`src/rtl/ice_echo_int_if.sv`:
```
// ICE internal bus bundle seen by the echo responder.
//   ma_*            master frame (message type, payload strobe, frame envelope)
//   sl_overflow     controller TX buffer full
//   sl_tail         controller TX buffer tail (first free entry)
//   sl_arb_grant    slave-bus grant for this slot
//   sl_arb_request  slave-bus request
//   sl_addr/sl_data TX buffer write port, sl_data = {write_enable, byte}
//   sl_latch_tail   one-cycle commit of sl_addr as the new tail
//   busy            responder not idle
// slave  : the responder (ice_echo_int)
// master : the bus controller side driving frames, grant and TX status
interface ice_echo_int_if;
    logic [7:0] ma_data;
    logic [7:0] ma_addr;
    logic       ma_data_valid;
    logic       ma_frame_valid;
    logic       sl_overflow;
    logic [8:0] sl_tail;
    logic       sl_arb_grant;
    logic       sl_arb_request;
    logic [8:0] sl_addr;
    logic [8:0] sl_data;
    logic       sl_latch_tail;
    logic       busy;

    modport slave (
        input  ma_data, ma_addr, ma_data_valid, ma_frame_valid,
        input  sl_overflow, sl_tail, sl_arb_grant,
        output sl_arb_request, sl_addr, sl_data, sl_latch_tail, busy
    );

    modport master (
        output ma_data, ma_addr, ma_data_valid, ma_frame_valid,
        output sl_overflow, sl_tail, sl_arb_grant,
        input  sl_arb_request, sl_addr, sl_data, sl_latch_tail, busy
    );
endinterface

```
`src/rtl/ice_echo_int.sv`:
```
// Echo responder on the ICE internal bus. Captures a master frame whose
// ma_addr equals MSG_TYPE, then arbitrates for the slave bus and writes
// [RESP_TYPE][len][payload] into the controller TX buffer starting at the
// tail sampled at grant, finishing with a one-cycle tail latch.
// Ports:
//   clk    system clock
//   reset  asynchronous, active-high
//   bus    ice_echo_int_if.slave (master frame in, TX buffer write port out)
//
// state      | meaning
// -----------+-----------------------------------------------------------
// S_IDLE     | waiting for the rising edge of a MSG_TYPE frame
// S_CAPTURE  | storing payload bytes into the capture buffer
// S_DROP     | frame exceeded DEPTH; discard until the frame ends
// S_REQ      | requesting the slave bus, waiting for grant
// S_HDR_TYPE | writing RESP_TYPE at base
// S_HDR_LEN  | writing the payload length at base+1
// S_PAYLOAD  | writing captured byte k at base+2+k
// S_LATCH    | committing base+2+len as the new tail
module ice_echo_int #(
    parameter logic [7:0] MSG_TYPE  = 8'h65,
    parameter logic [7:0] RESP_TYPE = 8'h45,
    parameter int         DEPTH     = 64
) (
    input  logic          clk,
    input  logic          reset,
    ice_echo_int_if.slave bus
);

    localparam int AW = (DEPTH > 1) ? $clog2(DEPTH) : 1;

    typedef enum logic [2:0] {
        S_IDLE, S_CAPTURE, S_DROP, S_REQ,
        S_HDR_TYPE, S_HDR_LEN, S_PAYLOAD, S_LATCH
    } state_t;

    state_t     state, state_d;
    logic       fv_q;
    logic [7:0] cnt;
    logic [7:0] k;
    logic [8:0] base;
    logic [7:0] cap_mem [DEPTH];

    logic          rise, fall, hit, full, store, abort;
    logic [AW-1:0] wr_idx;
    logic          req_c, latch_c;
    logic [8:0]    addr_c, data_c;

    assign rise  = bus.ma_frame_valid & ~fv_q;
    assign fall  = ~bus.ma_frame_valid & fv_q;
    assign hit   = rise && (bus.ma_addr == MSG_TYPE);
    assign full  = (cnt == 8'(DEPTH));
    // The strobe on the rising-edge cycle belongs to the frame and lands at index 0.
    assign store = bus.ma_data_valid &&
                   (((state == S_IDLE) && hit) || ((state == S_CAPTURE) && !full));
    assign wr_idx = (state == S_IDLE) ? '0 : cnt[AW-1:0];
    // Losing the grant mid-write is handled exactly like a full TX buffer.
    assign abort = ((state == S_HDR_TYPE) || (state == S_HDR_LEN) || (state == S_PAYLOAD)) &&
                   (bus.sl_overflow || !bus.sl_arb_grant);

    always_comb begin
        state_d = state;
        req_c   = 1'b0;
        addr_c  = '0;
        data_c  = '0;
        latch_c = 1'b0;
        case (state)
            S_IDLE: begin
                if (hit) state_d = S_CAPTURE;
            end
            S_CAPTURE: begin
                // Overflow strobe wins; a coincident frame end skips DROP entirely.
                if (bus.ma_data_valid && full) state_d = fall ? S_IDLE : S_DROP;
                else if (fall)                 state_d = S_REQ;
            end
            S_DROP: begin
                if (fall) state_d = S_IDLE;
            end
            S_REQ: begin
                req_c = 1'b1;
                if (bus.sl_arb_grant) state_d = S_HDR_TYPE;
            end
            S_HDR_TYPE: begin
                req_c   = 1'b1;
                addr_c  = base;
                data_c  = {1'b1, RESP_TYPE};
                state_d = S_HDR_LEN;
            end
            S_HDR_LEN: begin
                req_c   = 1'b1;
                addr_c  = base + 9'd1;
                data_c  = {1'b1, cnt};
                state_d = (cnt == 8'd0) ? S_LATCH : S_PAYLOAD;
            end
            S_PAYLOAD: begin
                req_c  = 1'b1;
                addr_c = base + 9'd2 + {1'b0, k};
                data_c = {1'b1, cap_mem[k[AW-1:0]]};
                if (k == cnt - 8'd1) state_d = S_LATCH;
            end
            S_LATCH: begin
                req_c   = 1'b1;
                addr_c  = base + 9'd2 + {1'b0, cnt};
                latch_c = 1'b1;
                state_d = S_IDLE;
            end
            default: state_d = S_IDLE;
        endcase
        if (abort) begin
            req_c   = 1'b0;
            data_c  = '0;
            state_d = S_IDLE;
        end
    end

    always_ff @(posedge clk or posedge reset) begin
        if (reset) begin
            state <= S_IDLE;
            fv_q  <= 1'b0;
            cnt   <= '0;
            k     <= '0;
            base  <= '0;
        end else begin
            state <= state_d;
            fv_q  <= bus.ma_frame_valid;
            if ((state == S_IDLE) && hit)
                cnt <= bus.ma_data_valid ? 8'd1 : 8'd0;
            else if (store)
                cnt <= cnt + 8'd1;
            if ((state == S_REQ) && bus.sl_arb_grant) begin
                base <= bus.sl_tail;
                k    <= '0;
            end else if (state == S_PAYLOAD) begin
                k <= k + 8'd1;
            end
        end
    end

    // Payload storage needs no reset: only entries below cnt are ever read.
    always_ff @(posedge clk) begin
        if (store) cap_mem[wr_idx] <= bus.ma_data;
    end

    // Wired-OR slave bus: drive nothing without the grant.
    assign bus.sl_arb_request = req_c;
    assign bus.sl_addr        = bus.sl_arb_grant ? addr_c : '0;
    assign bus.sl_data        = bus.sl_arb_grant ? data_c : '0;
    assign bus.sl_latch_tail  = bus.sl_arb_grant & latch_c;
    assign bus.busy           = (state != S_IDLE);

endmodule

```
`src/flat_wrapper.sv`:
```
// flat-port wrapper written by rule: the top's interface ports become plain ports
module ice_echo_int_flat 
#(
    parameter logic [7:0] MSG_TYPE  = 8'h65,
    parameter logic [7:0] RESP_TYPE = 8'h45,
    parameter int         DEPTH     = 64
)
  (clk, reset, bus_ma_data, bus_ma_addr, bus_ma_data_valid, bus_ma_frame_valid, bus_sl_overflow, bus_sl_tail, bus_sl_arb_grant, bus_sl_arb_request, bus_sl_addr, bus_sl_data, bus_sl_latch_tail, bus_busy);
  ice_echo_int_if bus_i ();
  input  logic clk;
  input  logic reset;
  input wire logic [$bits(bus_i.ma_data)-1:0] bus_ma_data;
  input wire logic [$bits(bus_i.ma_addr)-1:0] bus_ma_addr;
  input wire logic [$bits(bus_i.ma_data_valid)-1:0] bus_ma_data_valid;
  input wire logic [$bits(bus_i.ma_frame_valid)-1:0] bus_ma_frame_valid;
  input wire logic [$bits(bus_i.sl_overflow)-1:0] bus_sl_overflow;
  input wire logic [$bits(bus_i.sl_tail)-1:0] bus_sl_tail;
  input wire logic [$bits(bus_i.sl_arb_grant)-1:0] bus_sl_arb_grant;
  output wire logic [$bits(bus_i.sl_arb_request)-1:0] bus_sl_arb_request;
  output wire logic [$bits(bus_i.sl_addr)-1:0] bus_sl_addr;
  output wire logic [$bits(bus_i.sl_data)-1:0] bus_sl_data;
  output wire logic [$bits(bus_i.sl_latch_tail)-1:0] bus_sl_latch_tail;
  output wire logic [$bits(bus_i.busy)-1:0] bus_busy;
  assign bus_i.ma_data = bus_ma_data;
  assign bus_i.ma_addr = bus_ma_addr;
  assign bus_i.ma_data_valid = bus_ma_data_valid;
  assign bus_i.ma_frame_valid = bus_ma_frame_valid;
  assign bus_i.sl_overflow = bus_sl_overflow;
  assign bus_i.sl_tail = bus_sl_tail;
  assign bus_i.sl_arb_grant = bus_sl_arb_grant;
  assign bus_sl_arb_request = bus_i.sl_arb_request;
  assign bus_sl_addr = bus_i.sl_addr;
  assign bus_sl_data = bus_i.sl_data;
  assign bus_sl_latch_tail = bus_i.sl_latch_tail;
  assign bus_busy = bus_i.busy;
  ice_echo_int #(.MSG_TYPE(MSG_TYPE), .RESP_TYPE(RESP_TYPE), .DEPTH(DEPTH)) u_core (.clk(clk), .reset(reset), .bus(bus_i));
endmodule
```
`config.mk`:
```
export PLATFORM = ihp-sg13g2
export DESIGN_NAME = ice_echo_int_flat
export DESIGN_NICKNAME = d
export VERILOG_FILES = /design/src/rtl/ice_echo_int_if.sv /design/src/rtl/ice_echo_int.sv /design/src/flat_wrapper.sv
export SDC_FILE = /design/constraint.sdc
export NUM_CORES = 1
export LEC_CHECK = 0
export ABC_AREA = 1
export BUFFER_PORTS_ARGS = -buffer_cell sg13g2_buf_2
export CORE_ASPECT_RATIO = 1.75
export CORE_MARGIN = 20
export CORE_UTILIZATION = 30
export CTS_BUF_LIST = sg13g2_buf_4
export DETAILED_ROUTE_END_ITERATION = 10
export PLACE_DENSITY_LB_ADDON = 0.05
export SYNTH_ARGS = -nofsm -noshare
export SYNTH_HDL_FRONTEND = slang
export SYNTH_SLANG_ARGS = --single-unit
```
`constraint.sdc`:
```
create_clock -name clk -period 2.67 [get_ports clk]
set_input_delay 0.534 -clock clk [delete_from_list [all_inputs] [get_ports clk]]
set_output_delay 0.534 -clock clk [all_outputs]
set_load 0.02 [all_outputs]
```
Word level (Yosys, flattened, before mapping)
Memory sizes are Yosys's and may differ from the RTL's.
Index checks and enable logic that the tools add are counted.
{"block": "word_totals", "register_bits": 29, "ram_bits": 512, "in_bits": 31, "out_inout_bits": 21, "wordCells": 79, "mem_count": 1}
{"memory": "u_core.cap_mem", "depth": 64, "word_bits": 8, "rd": 1, "rd_ports_with_merged_regs": 0, "write_ports": 1, "line_no": "ice_echo_int.sv:42", "text": "logic [7:0] cap_mem [DEPTH];"}
{"block": "op_classes", "add_sub_neg": 7, "eq_ne": 15, "muxes": 26, "n_bitwise": 5, "n_reduce_logical": 20}
{"operator": "9-bit one-hot mux with 4 select lines", "n": 1}
{"operator": "8-bit 2-to-1 mux", "n": 4}
{"operator": "9-bit 2-to-1 mux", "n": 3}
{"operator": "9-bit one-hot mux with 3 select lines", "n": 1}
{"operator": "3-bit one-hot mux with 8 select lines", "n": 1}
{"operator": "3-bit 2-to-1 mux", "n": 7}
{"operator": "9-bit by 8-bit adder with 9-bit output", "n": 2}
{"operator": "8-bit by 1-bit adder with 8-bit output (second input constant)", "n": 2}
{"operator": "8-bit by 7-bit == test with 1-bit output (second input constant)", "n": 2}
{"operator": "3-bit == test (second input constant)", "n": 4}
{"operator": "9-bit by 1-bit adder with 9-bit output (second input constant)", "n": 1}
{"operator": "9-bit by 2-bit adder with 9-bit output (second input constant)", "n": 1}
{"operator": "8-bit == test", "n": 1}
{"operator": "8-bit logical NOT", "n": 1}
{"operator": "8-bit by 1-bit subtractor with 8-bit output (second input constant)", "n": 1}
{"operator": "1-bit logical AND", "n": 7}
{"operator": "1-bit 2-to-1 mux", "n": 7}
{"operator": "3-bit by 2-bit == test with 1-bit output (second input constant)", "n": 2}
{"operator": "6-bit 2-to-1 mux", "n": 1}
{"operator": "3-bit by 1-bit inequality test with 1-bit output (second input constant)", "n": 2}
{"operator": "3-bit by 2-bit inequality test with 1-bit output (second input constant)", "n": 2}
{"operator": "5-bit AND reduction", "n": 1}
{"operator": "5-bit OR reduction", "n": 1}
{"operator": "1-bit logical OR", "n": 4}
{"operator": "other kinds (9)", "n": 14}

Depth between registers and ports, before layout
Gate-level depths: netlist (run 1).
{"block": "logic_depth", "depth_word": 8, "ltp_mapped": 23, "mapped_depth_nobuf": 21}

Worst setup path after synthesis (run 1)
OpenSTA, ideal clock, no wires.
{"block": "synth_timing", "kind": "reg-to-output", "from": "reg u_core.state[2]", "to": "out bus_sl_addr[8]", "t_arrival_ns": 1.561, "t_required_ns": 2.136, "slack_ns": 0.575, "path_stages_with_launch": 21, "path_buffers": 2, "cell_sequence": "dfrbpq_1 -> buf_16 -> nand3_1 -> buf_4 -> nand2_2 -> nand3_1 -> o21ai_1 -> nand2_2 -> nand2_2 -> nand2_2 -> nand2_2 -> nand2_2 -> nand2_2 -> nand2_2 -> nand2_2 -> nand2_2 -> nand2_2 -> nand2_2 -> nand3_1 -> nand3_1 -> a21oi_2"}
{"block": "synth_via", "elab_chain_cells": 3, "elab_cells_between_ends": 6, "classes_between": "eq/ne (4); mux (2)"}
{"item": "from (decl)", "line_no": "ice_echo_int.sv:37", "text": "state_t state, state_d;"}
{"item": "from (signal assigned)", "line_no": "ice_echo_int.sv:124", "text": "state <= state_d;"}
{"item": "3-bit == test", "line_no": "ice_echo_int.sv:67", "text": "case (state)"}
{"item": "9-bit one-hot mux with 4 select lines (*)", "line_no": "ice_echo_int.sv:67"}
{"item": "9-bit 2-to-1 mux (*)", "line_no": "ice_echo_int.sv:146", "text": "assign bus.sl_addr = bus.sl_arb_grant ? addr_c : '0;"}
{"item": "to (decl)", "line_no": "flat_wrapper.sv:20", "text": "output wire logic [$bits(bus_i.sl_addr)-1:0] bus_sl_addr;"}
Mark *: on every way between the ends. The rest lies on a longest branch, timed or not.

Worst setup path after layout (run 1)
{"block": "layout_timing", "from": "reg u_core.k[0]", "to": "out bus_sl_data[0]"}
{"block": "layout_via", "elab_chain_cells": 4}
{"item": "from (decl)", "line_no": "ice_echo_int.sv:40", "text": "logic [7:0] k;"}
{"item": "from (signal assigned)", "line_no": "ice_echo_int.sv:134", "text": "k <= k + 8'd1;"}
{"item": "memory 64 x 8 bit"}
{"item": "9-bit one-hot mux with 3 select lines", "line_no": "ice_echo_int.sv:67"}
{"item": "9-bit 2-to-1 mux", "line_no": "ice_echo_int.sv:109", "text": "if (abort) begin"}
{"item": "9-bit 2-to-1 mux", "line_no": "ice_echo_int.sv:147", "text": "assign bus.sl_data = bus.sl_arb_grant ? data_c : '0;"}
{"item": "to (decl)", "line_no": "flat_wrapper.sv:21", "text": "output wire logic [$bits(bus_i.sl_data)-1:0] bus_sl_data;"}
No other way between the ends.

==> results of run 1 <==
logic make-up after synthesis:
family,after synthesis,share of synthesized area [%]
DFF,541,52.16
other,1,0.01428
xor gates and xnor gates,25,0.7142
AOI/OAI and AO/OA,736,13.38
muxes,1,0.03571
buffers and inverters,398,10.12
and+or+nand+nor,1465,23.57
how the worst max path moves through the flow:
stage                     from        endpoint  slack [ps]  depth (start not counted)
4_1_cts            u_core.k[0]  bus_sl_data[0]        -500                         13
6_report           u_core.k[0]  bus_sl_data[0]        -360                         14
3_3_place_gp       u_core.k[0]  bus_sl_data[2]        -170                         12
2_1_floorplan  u_core.state[2]  bus_sl_addr[8]         580                         20
3_5_place_dp       u_core.k[0]  bus_sl_data[2]        -160                         12
5_1_grt            u_core.k[0]  bus_sl_data[0]        -640                         13
cell usage in the layout, fill, tap and decap left out, types with 24 or more instances in the layout:
| master | count |
|---|---|
| buf_1 | 345 |
| nor2_1 | 51 |
| dfrbpq_1 | 536 |
| o21ai_1 | 557 |
| buf_2 | 129 |
| buf_8 | 50 |
| inv_1 | 98 |
| a21oi_1 | 112 |
| nor3_1 | 24 |
| buf_4 | 158 |
| a22oi_1 | 43 |
| nand2_1 | 715 |
| nand2b_1 | 250 |
| tiehi | 512 |
| nand3_1 | 365 |
cell usage after synthesis:
library cell and instances:
buf_16 2, buf_8 133, a21oi_1 126, mux2_1 1, xnor2_1 20, nor4_1 5, nand2b_1 251, inv_4 1
nor2_1 53, a221oi_1 3, nand2_1 718, nand2_2 16, a21o_1 5, buf_1 164, nor3_1 25, nor2b_2 1
nor2_2 7, buf_2 17, tiehi 1, dfrbpq_1 541, xor2_1 5, o21ai_1 557, inv_1 65, a22oi_1 43
nor3_2 1, a21oi_2 2, inv_2 4, and2_1 4, nand3_1 365, buf_4 12, or3_1 3, nand4_1 3
nor2b_1 11, nand3b_1 2
power groups by stage:
stage	Sequential [mW]	Combinational [mW]	Clock, mW
after global routing	12.9	7.64	4.26
after global placement	13.0	6.23	0
final	12.9	6.88	3.82
after CTS	12.9	6.66	3.90
after floorplan	12.7	3.69	0
after detailed placement	13.0	6.21	0
sequential cells by signal, summed over array words and instances (netlist names):
name            flops
u_core.cap_mem    512
u_core.k            8
u_core.cnt          8
u_core.state        3
u_core.base         9
u_core.fv_q         1
per-stage QoR:
step / std cells / util, %
floorplan: 3678 / -
global placement: 3888 / 32.38
detailed placement: 3889 / 32.38
CTS: 4078 / 34.13
global route: 4109 / 34.64
finish: 4109 / 34.64
worst reg2reg max path, stage by stage (launching register included):
cell and delay, ps:
dfrbpq_1 290, nor2_2 170, nand2_2 110, inv_4 50
nand3_1 190, nor2_2 150, nand3_1 120, nand2_1 60
a21oi_2 150, nand2_1 110, nor2b_1 50, buf_1 190
nand2_1 70, buf_1 170, buf_1 210, nand2_1 90
o21ai_1 50
area by class of cell:
cell class | count | share of cell area (%)
tie | 512 | 6.391
inverter | 70 | 0.7208
multi-input combinational | 2227 | 33.14
sequential | 541 | 45.60
clock inverter | 55 | 0.5898
timing repair buffer | 591 | 10.74
clock buffer | 113 | 2.821
metal layers:
layer,routed length (um),up-vias,part of all wire [%]
Metal1,-,12330,-
Metal2,81930,11430,58
Metal3,52880,518,38
Metal4,5457,6,3.9
Metal5,48,-,0.034
what timing repair did:
| action | CTS | global route |
|---|---|---|
| endpoints found under the hold margin | 0 | 9 |
| hold buffers | 0 | 9 |
| setup buffers | 21 | 25 |
| gates resized for setup | 129 | 86 |
| endpoints found under the setup margin | 16 | 17 |
| pin swaps | 48 | 56 |
==> results.toml, run 1 <==
[pwr]
p_total_mw = 23.57
swShare_pct = 29.55
clock_power_share_pct = 16.2
irDropWorstVdd_v = 0.005866
powerDensity_mw_per_mm2 = 405.3
p_int_mw = 16.59
p_comb_share_pct = 29.2
power_leakage_nw = 7044
power_frac_seq_pct = 54.6
power.switching_mw = 6.964

[worst_setup_path]
timing.rr.start = "u_core.cnt[0]"
cp_cell_sequence = "buf_8, nand2_2, inv_4, buf_16, buf_16, buf_4, nand2_1, nand3_1, nand3_1, nand3_1, nand3_1, a21o_2, a21oi_2, buf_8"
crit_required_ps = 2140
worstPathMaxFanout = 6
slowest_delay_ps = 360
r2r_cells = 16
rrSetupSlack_ps = 290
critPathArrivalTime_ps = 2500
critPathBufInv = 6
critPathTopFamily = "simple AND/OR/NAND/NOR gates"
start_kind = "flip-flop"
reg2reg_to = "u_core.cap_mem[36][4]"
critPathSlowestCell = "nand3_1"
crit_path_end_kind = "primary output"
path_common_cell = "nand3_1"
critPathKind = "reg -> out"

[placed_design]
placement.cell_area_mm2 = 0.05436
globalplace.congestion = 0.4756
port-buffer-count = 51
dp_hpwl_mm = 108.1
dp_slack_ps = -160.4

[synth]
synth_seq_cells = 541
synth_top_cell_by_area = "dfrbpq_1"
avgSynthCellArea_um2 = 16.04
yosysUniqueCellTypes = 34
syn_inst = 3167
syn_area_mm2 = 0.05081
synthTopCellsByArea = "dfrbpq_1, nand2_1, o21ai_1, nand3_1, buf_8"
synth_seq_area_share_pct = 52.16
synth_top_cell_area_share_pct = 52.16
synth_warnings = 1

[job]
cap_viol_max_count = 0

[timing]
post-route-period-util_pct = 113.7
hold_violations = 0
slew_viol_final = 0
drv_fanout = 1
fin_crit_ps = 3035
setup_tns_ps = -3089
worst_pin_slew_ps = 479.4
skew_ps = 14.19
fmaxAchievable_mhz = 329.5
setup_viol = 13
layout_setup_ws_ps = -364.9
whs_ps = 152.4
rsz0062_at_grt = "true"
relSlewSlack_pct = 80.88

[route]
drc = 0
num_vias = 24280
drt_iter0_markers = 1236
ant_nets = 0
drtPass1Iterations = 5
via_per_inst = 5.908
wl_per_cell_um = 34.15
drt-total-wl_mm = 140.3

[die]
die_h_um = 584.4
rows = 143
initial_utilization_pct = 30.27
core-area_mm2 = 0.1679
io_pins = 52
nWellTaps = 0
die-area_mm2 = 0.2052
die_w_um = 351.1

[grt]
top_usage_layer = "Metal2"
grt_pass1_wl_mm = 197.3
overflow = 0
gr-usage-metal2_pct = 23.86
grtUsagemetal3_pct = 12.05
grt_usage_pct = 8.781
grt_pass1_vias = 23740
antenna_found_initial = 3
grt_max_degree = 17
grt_util_metal4_pct = 0.3337

[run_status]
run_status = "complete, but fails checks"
violations = "fanout limit, setup timing"

[clock_network]
clock_latency_ps = 570
path_clk_slew_ps = 50
htree_num_levels = 4
clockBufferDepth = 3
cts_made_buffers = 113
cts_root_buf = "buf_4"
clock-sinks = 541
cts_tree = "done"

[hold_path]
hold_end = "u_core.base[0]"
hold_class = "in -> reg"
min_from = "bus_sl_tail[0]"
hold_path_depth = 3

[finish]
fillCellCount = 11180
final_area_mm2 = 0.05814
syn_to_final_growth_pct = 14.44
multi_input_area_mm2 = 0.01927
final_nets = 4087
seq_area_mm2 = 0.02651
drive_gt1_share_pct = 10.54
antenna_cells = 0
Power figures use the tool's default switching activity.
==> run 2: changes to the inputs <==
--- a/config.mk
+++ b/config.mk
@@ -13,6 +13,7 @@
 export CTS_BUF_LIST = sg13g2_buf_4
 export DETAILED_ROUTE_END_ITERATION = 10
 export PLACE_DENSITY_LB_ADDON = 0.05
+export SKIP_CTS_REPAIR_TIMING = 1
 export SYNTH_ARGS = -nofsm -noshare
 export SYNTH_HDL_FRONTEND = slang
 export SYNTH_SLANG_ARGS = --single-unit
==> results.toml, run 2 (synthesis gave the netlist of run 1 again) <==
[worst_setup_path]
critPathBufInv = 5
startpoint = "u_core.k[0]"
crit_path_end_kind = "primary output"
worstPathMaxFanout = 7
slowest_delay_ps = 300
critPathKind = "reg -> out"
critPathArrivalTime_ps = 2570
critPathSlowestCell = "nand3_1"
timing.rr.start = "u_core.cnt[0]"
critPathTopFamily = "simple AND/OR/NAND/NOR gates"
cp_cell_sequence = "buf_2, nor2_2, buf_8, buf_2, buf_2, a21oi_1, nand3_1, nand3_1, nand3_1, nand3_1, a21o_2, a21oi_2, buf_8"
path_common_cell = "nand3_1"
crit_required_ps = 2140
start_kind = "flip-flop"

[route]
ant_nets = 0
num_vias = 24280
drt-total-wl_mm = 139.9
via_per_inst = 5.922
drc = 0
wl_per_cell_um = 34.12
drtPass1Iterations = 5
drt_iter0_markers = 1275

[die]
rows = 143
die_w_um = 351.1
core-area_mm2 = 0.1679
die-area_mm2 = 0.2052
nWellTaps = 0
initial_utilization_pct = 30.27
die_h_um = 584.4
io_pins = 52

[grt]
antenna_found_initial = 3
grt_pass1_vias = 23630
grt_max_degree = 17
grtUsagemetal3_pct = 12.01
grt_pass1_wl_mm = 196.2
grt_usage_pct = 8.733
gr-usage-metal2_pct = 23.77
grt_util_metal4_pct = 0.2649
overflow = 0
top_usage_layer = "Metal2"

[timing]
layout_setup_ws_ps = -431.5
setup_viol = 13
worst_pin_slew_ps = 479.1
hold_violations = 0
fmaxAchievable_mhz = 322.4
whs_ps = 150.4
post-route-period-util_pct = 116.2
rsz0062_at_grt = "true"
fin_crit_ps = 3101
relSlewSlack_pct = 80.89
skew_ps = 14.17
drv_fanout = 1
slew_viol_final = 0
setup_tns_ps = -3612

[finish]
mostFrequentLayoutCells = "nand2_1, o21ai_1, dfrbpq_1"
final_area_mm2 = 0.05762
final_core_util_pct = 34.32
top_regs = "u_core.cap_mem (512), u_core.base (9)"
antenna_cells = 0
fillCellCount = 11220
final_common_cell = "nand2_1"
largest_register_ffs = 512
fin_cells = 4100
syn_to_final_growth_pct = 13.40
drive_gt1_share_pct = 10.27
seq_area_mm2 = 0.02651
multi_input_area_mm2 = 0.01929
final_nets = 4078
regMostFlops = "u_core.cap_mem"

[placed_design]
dp_slack_ps = -160.4
placement.cell_area_mm2 = 0.05436
dp_cells = 3889
port-buffer-count = 51
dp_hpwl_mm = 108.1
globalplace.congestion = 0.4756

[hold_path]
min_from = "bus_sl_tail[0]"
hold_class = "in -> reg"

[run_status]
run_status = "complete, but fails checks"
violations = "fanout limit, setup timing"

[clock_network]
clock-sinks = 541
htree_num_levels = 4
path_clk_slew_ps = 50
clock_latency_ps = 570
cts_root_buf = "buf_4"
clockBufferDepth = 3
cts_tree = "done"
cts_made_buffers = 113

[job]
cap_viol_max_count = 0

[pwr]
p_total_mw = 23.38
powerDensity_mw_per_mm2 = 405.8
irDropWorstVdd_v = 0.005823
power_leakage_nw = 7059
## run 2: cell types whose count changed in the layout (fill, tap and decap cells not counted), sizes merged
cell / change
buf: -9
## run 2: layout make-up
type / count / area share [%]
Timing Repair Buffer: 582 / 9.900
Clock buffer: 113 / 2.847
Multi-Input combinational cell: 2227 / 33.47
Inverter: 70 / 0.7211
Sequential cell: 541 / 46.01
Tie cell: 512 / 6.449
Clock inverter: 55 / 0.5952
## run 2: metal layers
| layer | up-vias | wire length, um |
|---|---|---|
| Metal4 | 4 | 4716 |
| Metal1 | 12290 | - |
| Metal5 | - | 26 |
| Metal2 | 11480 | 82350 |
| Metal3 | 506 | 52770 |
## run 2: power by group
group	internal (mW)	switching [mW]
sequential	12.4	0.513
combinational	2.43	4.27
clock	1.63	2.17
total	16.4	6.95
## run 2: path summary, 6_finish.rpt
path | slack (ps) | cells past startpoint | end
worst max-delay path | -430 | 13 | bus_sl_data[0]
worst min-delay path | 150 | 3 | u_core.base[0]
worst max register to register | 290 | 16 | u_core.cap_mem[36][4]
worst min register to register | 290 | 2 | u_core.cap_mem[0][1]
max in group asynchronous | 1870 | 3 | u_core.k[5]
min in group asynchronous | 450 | 2 | u_core.base[0]
## run 2: worst register-to-register path, stage delays in order (launching register included)
cell	delay, ps
dfrbpq_1	290
nor2_2	160
nand2_2	110
inv_4	60
nand3_1	200
nor2_2	160
nand3_1	120
nand2_1	60
a21oi_2	150
nand2_1	110
nor2b_1	50
buf_1	200
nand2_1	70
buf_1	170
buf_1	210
nand2_1	90
o21ai_1	50
==> run 3: changes to the inputs <==
--- a/config.mk
+++ b/config.mk
@@ -9,7 +9,7 @@
 export BUFFER_PORTS_ARGS = -buffer_cell sg13g2_buf_2
 export CORE_ASPECT_RATIO = 1.75
 export CORE_MARGIN = 20
-export CORE_UTILIZATION = 30
+export CORE_UTILIZATION = 45
 export CTS_BUF_LIST = sg13g2_buf_4
 export DETAILED_ROUTE_END_ITERATION = 10
 export PLACE_DENSITY_LB_ADDON = 0.05
==> results.toml, run 3 (synthesis gave the netlist of run 1 again) <==
[run_status]
run_status = "complete, but fails checks"
violations = "fanout limit, setup timing"

[pwr]
irDropWorstVdd_v = 0.008535
power_leakage_nw = 3587
powerDensity_mw_per_mm2 = 400.8
p_total_mw = 22.75

[timing]
setup_viol = 10
fmaxAchievable_mhz = 358.3
worst_pin_slew_ps = 498.6
rsz0062_at_grt = "true"
post-route-period-util_pct = 104.5
skew_ps = 16.74
fin_crit_ps = 2791
layout_setup_ws_ps = -120.7
hold_violations = 0
relSlewSlack_pct = 80.12
drv_fanout = 2
slew_viol_final = 0

[route]
wl_per_cell_um = 30.41
ant_nets = 0
drtPass1Iterations = 5
drt-total-wl_mm = 122.9
drt_iter0_markers = 1840
via_per_inst = 6.056
num_vias = 24480
drc = 0

[grt]
grt_max_degree = 17
grt_pass1_vias = 23250
grt_pass1_wl_mm = 177.8
overflow = 0
antenna_found_initial = 3
grt_usage_pct = 11.05

[clock_network]
cts_made_buffers = 105
clock_latency_ps = 510
cts_tree = "done"
clock-sinks = 541
path_clk_slew_ps = 50
clockBufferDepth = 3
htree_num_levels = 4
cts_root_buf = "buf_4"

[placed_design]
globalplace.congestion = 0.5231
placement.cell_area_mm2 = 0.05370
dp_hpwl_mm = 94.40
port-buffer-count = 51

[finish]
regMostFlops = "u_core.cap_mem"
final_area_mm2 = 0.05677
fillCellCount = 6678
final_nets = 4007
largest_register_ffs = 512
syn_to_final_growth_pct = 11.74
drive_gt1_share_pct = 9.032
top_regs = "u_core.cap_mem (512), u_core.base (9)"
final_common_cell = "nand2_1"
mostFrequentLayoutCells = "nand2_1, o21ai_1, dfrbpq_1"

[die]
core-area_mm2 = 0.1111
die_w_um = 294.0
io_pins = 52
initial_utilization_pct = 45.72
die-area_mm2 = 0.1424
rows = 116
die_h_um = 484.5
nWellTaps = 0

[worst_setup_path]
critPathKind = "reg -> out"
crit_path_end_kind = "primary output"
critPathTopFamily = "buffers and inverters"
start_kind = "flip-flop"
critPathSlowestCell = "dfrbpq_2"
slowest_delay_ps = 250
worstPathMaxFanout = 8
critPathArrivalTime_ps = 2260
rrSetupSlack_ps = 260
critPathBufInv = 7
cp_cell_sequence = "buf_8, nand2_2, inv_2, buf_8, buf_16, buf_8, buf_4, a22oi_1, nand3_1, nand3_1, nand3_1, nand3_1, a21o_1, o21ai_1, buf_2"
crit_required_ps = 2140
path_common_cell = "nand3_1"

[hold_path]
hold_class = "in -> reg"

[job]
cap_viol_max_count = 0
[run 3: final timing paths]
kind                                         end  depth (start not counted)                   from
max in group asynchronous          u_core.cnt[1]                          4                  reset
hold reg to reg            u_core.cap_mem[32][7]                          2  u_core.cap_mem[32][7]
hold / removal                       u_core.fv_q                          1     bus_ma_frame_valid
setup / recovery                  bus_sl_data[1]                         15            u_core.k[0]
setup reg to reg           u_core.cap_mem[15][7]                         17          u_core.cnt[0]
min in group asynchronous         u_core.base[1]                          2                  reset
[run 3: power breakdown]
group / internal [mW] / switching (mW)
Sequential: 12.4 / 0.462
Combinational: 2.19 / 4.06
Clock: 1.63 / 2.05
Total: 16.2 / 6.57
[run 3: worst reg2reg max path, delay by kind of cell (launching register included)]
kind	cells	stage delay, ps
flip-flops	1	180
AND/OR/NAND/NOR	10	1010
AO/OA/AOI/OAI	2	200
buffers and inverters	5	880
[run 3: stage by stage]
step	util (%)	hold slack, ps	worst slack, ps	setup TNS (ps)	cells
6_report	51.09	136.0	-120.7	-656.2	4042
5_1_grt	51.09	40.02	-360.6	-3088	4042
4_1_cts	50.11	86.88	-485.2	-3916	4013
3_5_place_dp	48.32	278.8	91.56	0	3841
3_3_place_gp	48.32	274.3	85.57	0	3841
2_1_floorplan	-	264.5	575.0	0	3678
[run 3: per-layer routing]
metal   vias up  wire length [um]  global-route usage [%]
Metal3      841             48050                   15.53
Metal4       16              7854                  0.5796
Metal2    11510             66930                   29.42
Metal5        -                81                       0
Metal1    12120                 -                       -
[run 3: layout make-up]
type,count,area [um^2],area share [%]
sequential,541,26510,46.70
multi-input combinational,2227,19240,33.88
timing repair buffer,519,4901,8.632
tie,512,3716,6.545
clock buffer,113,1640,2.889
inverter,70,417.3,0.7351
clock inverter,59,342.9,0.6040
antenna,1,5.443,0.009588
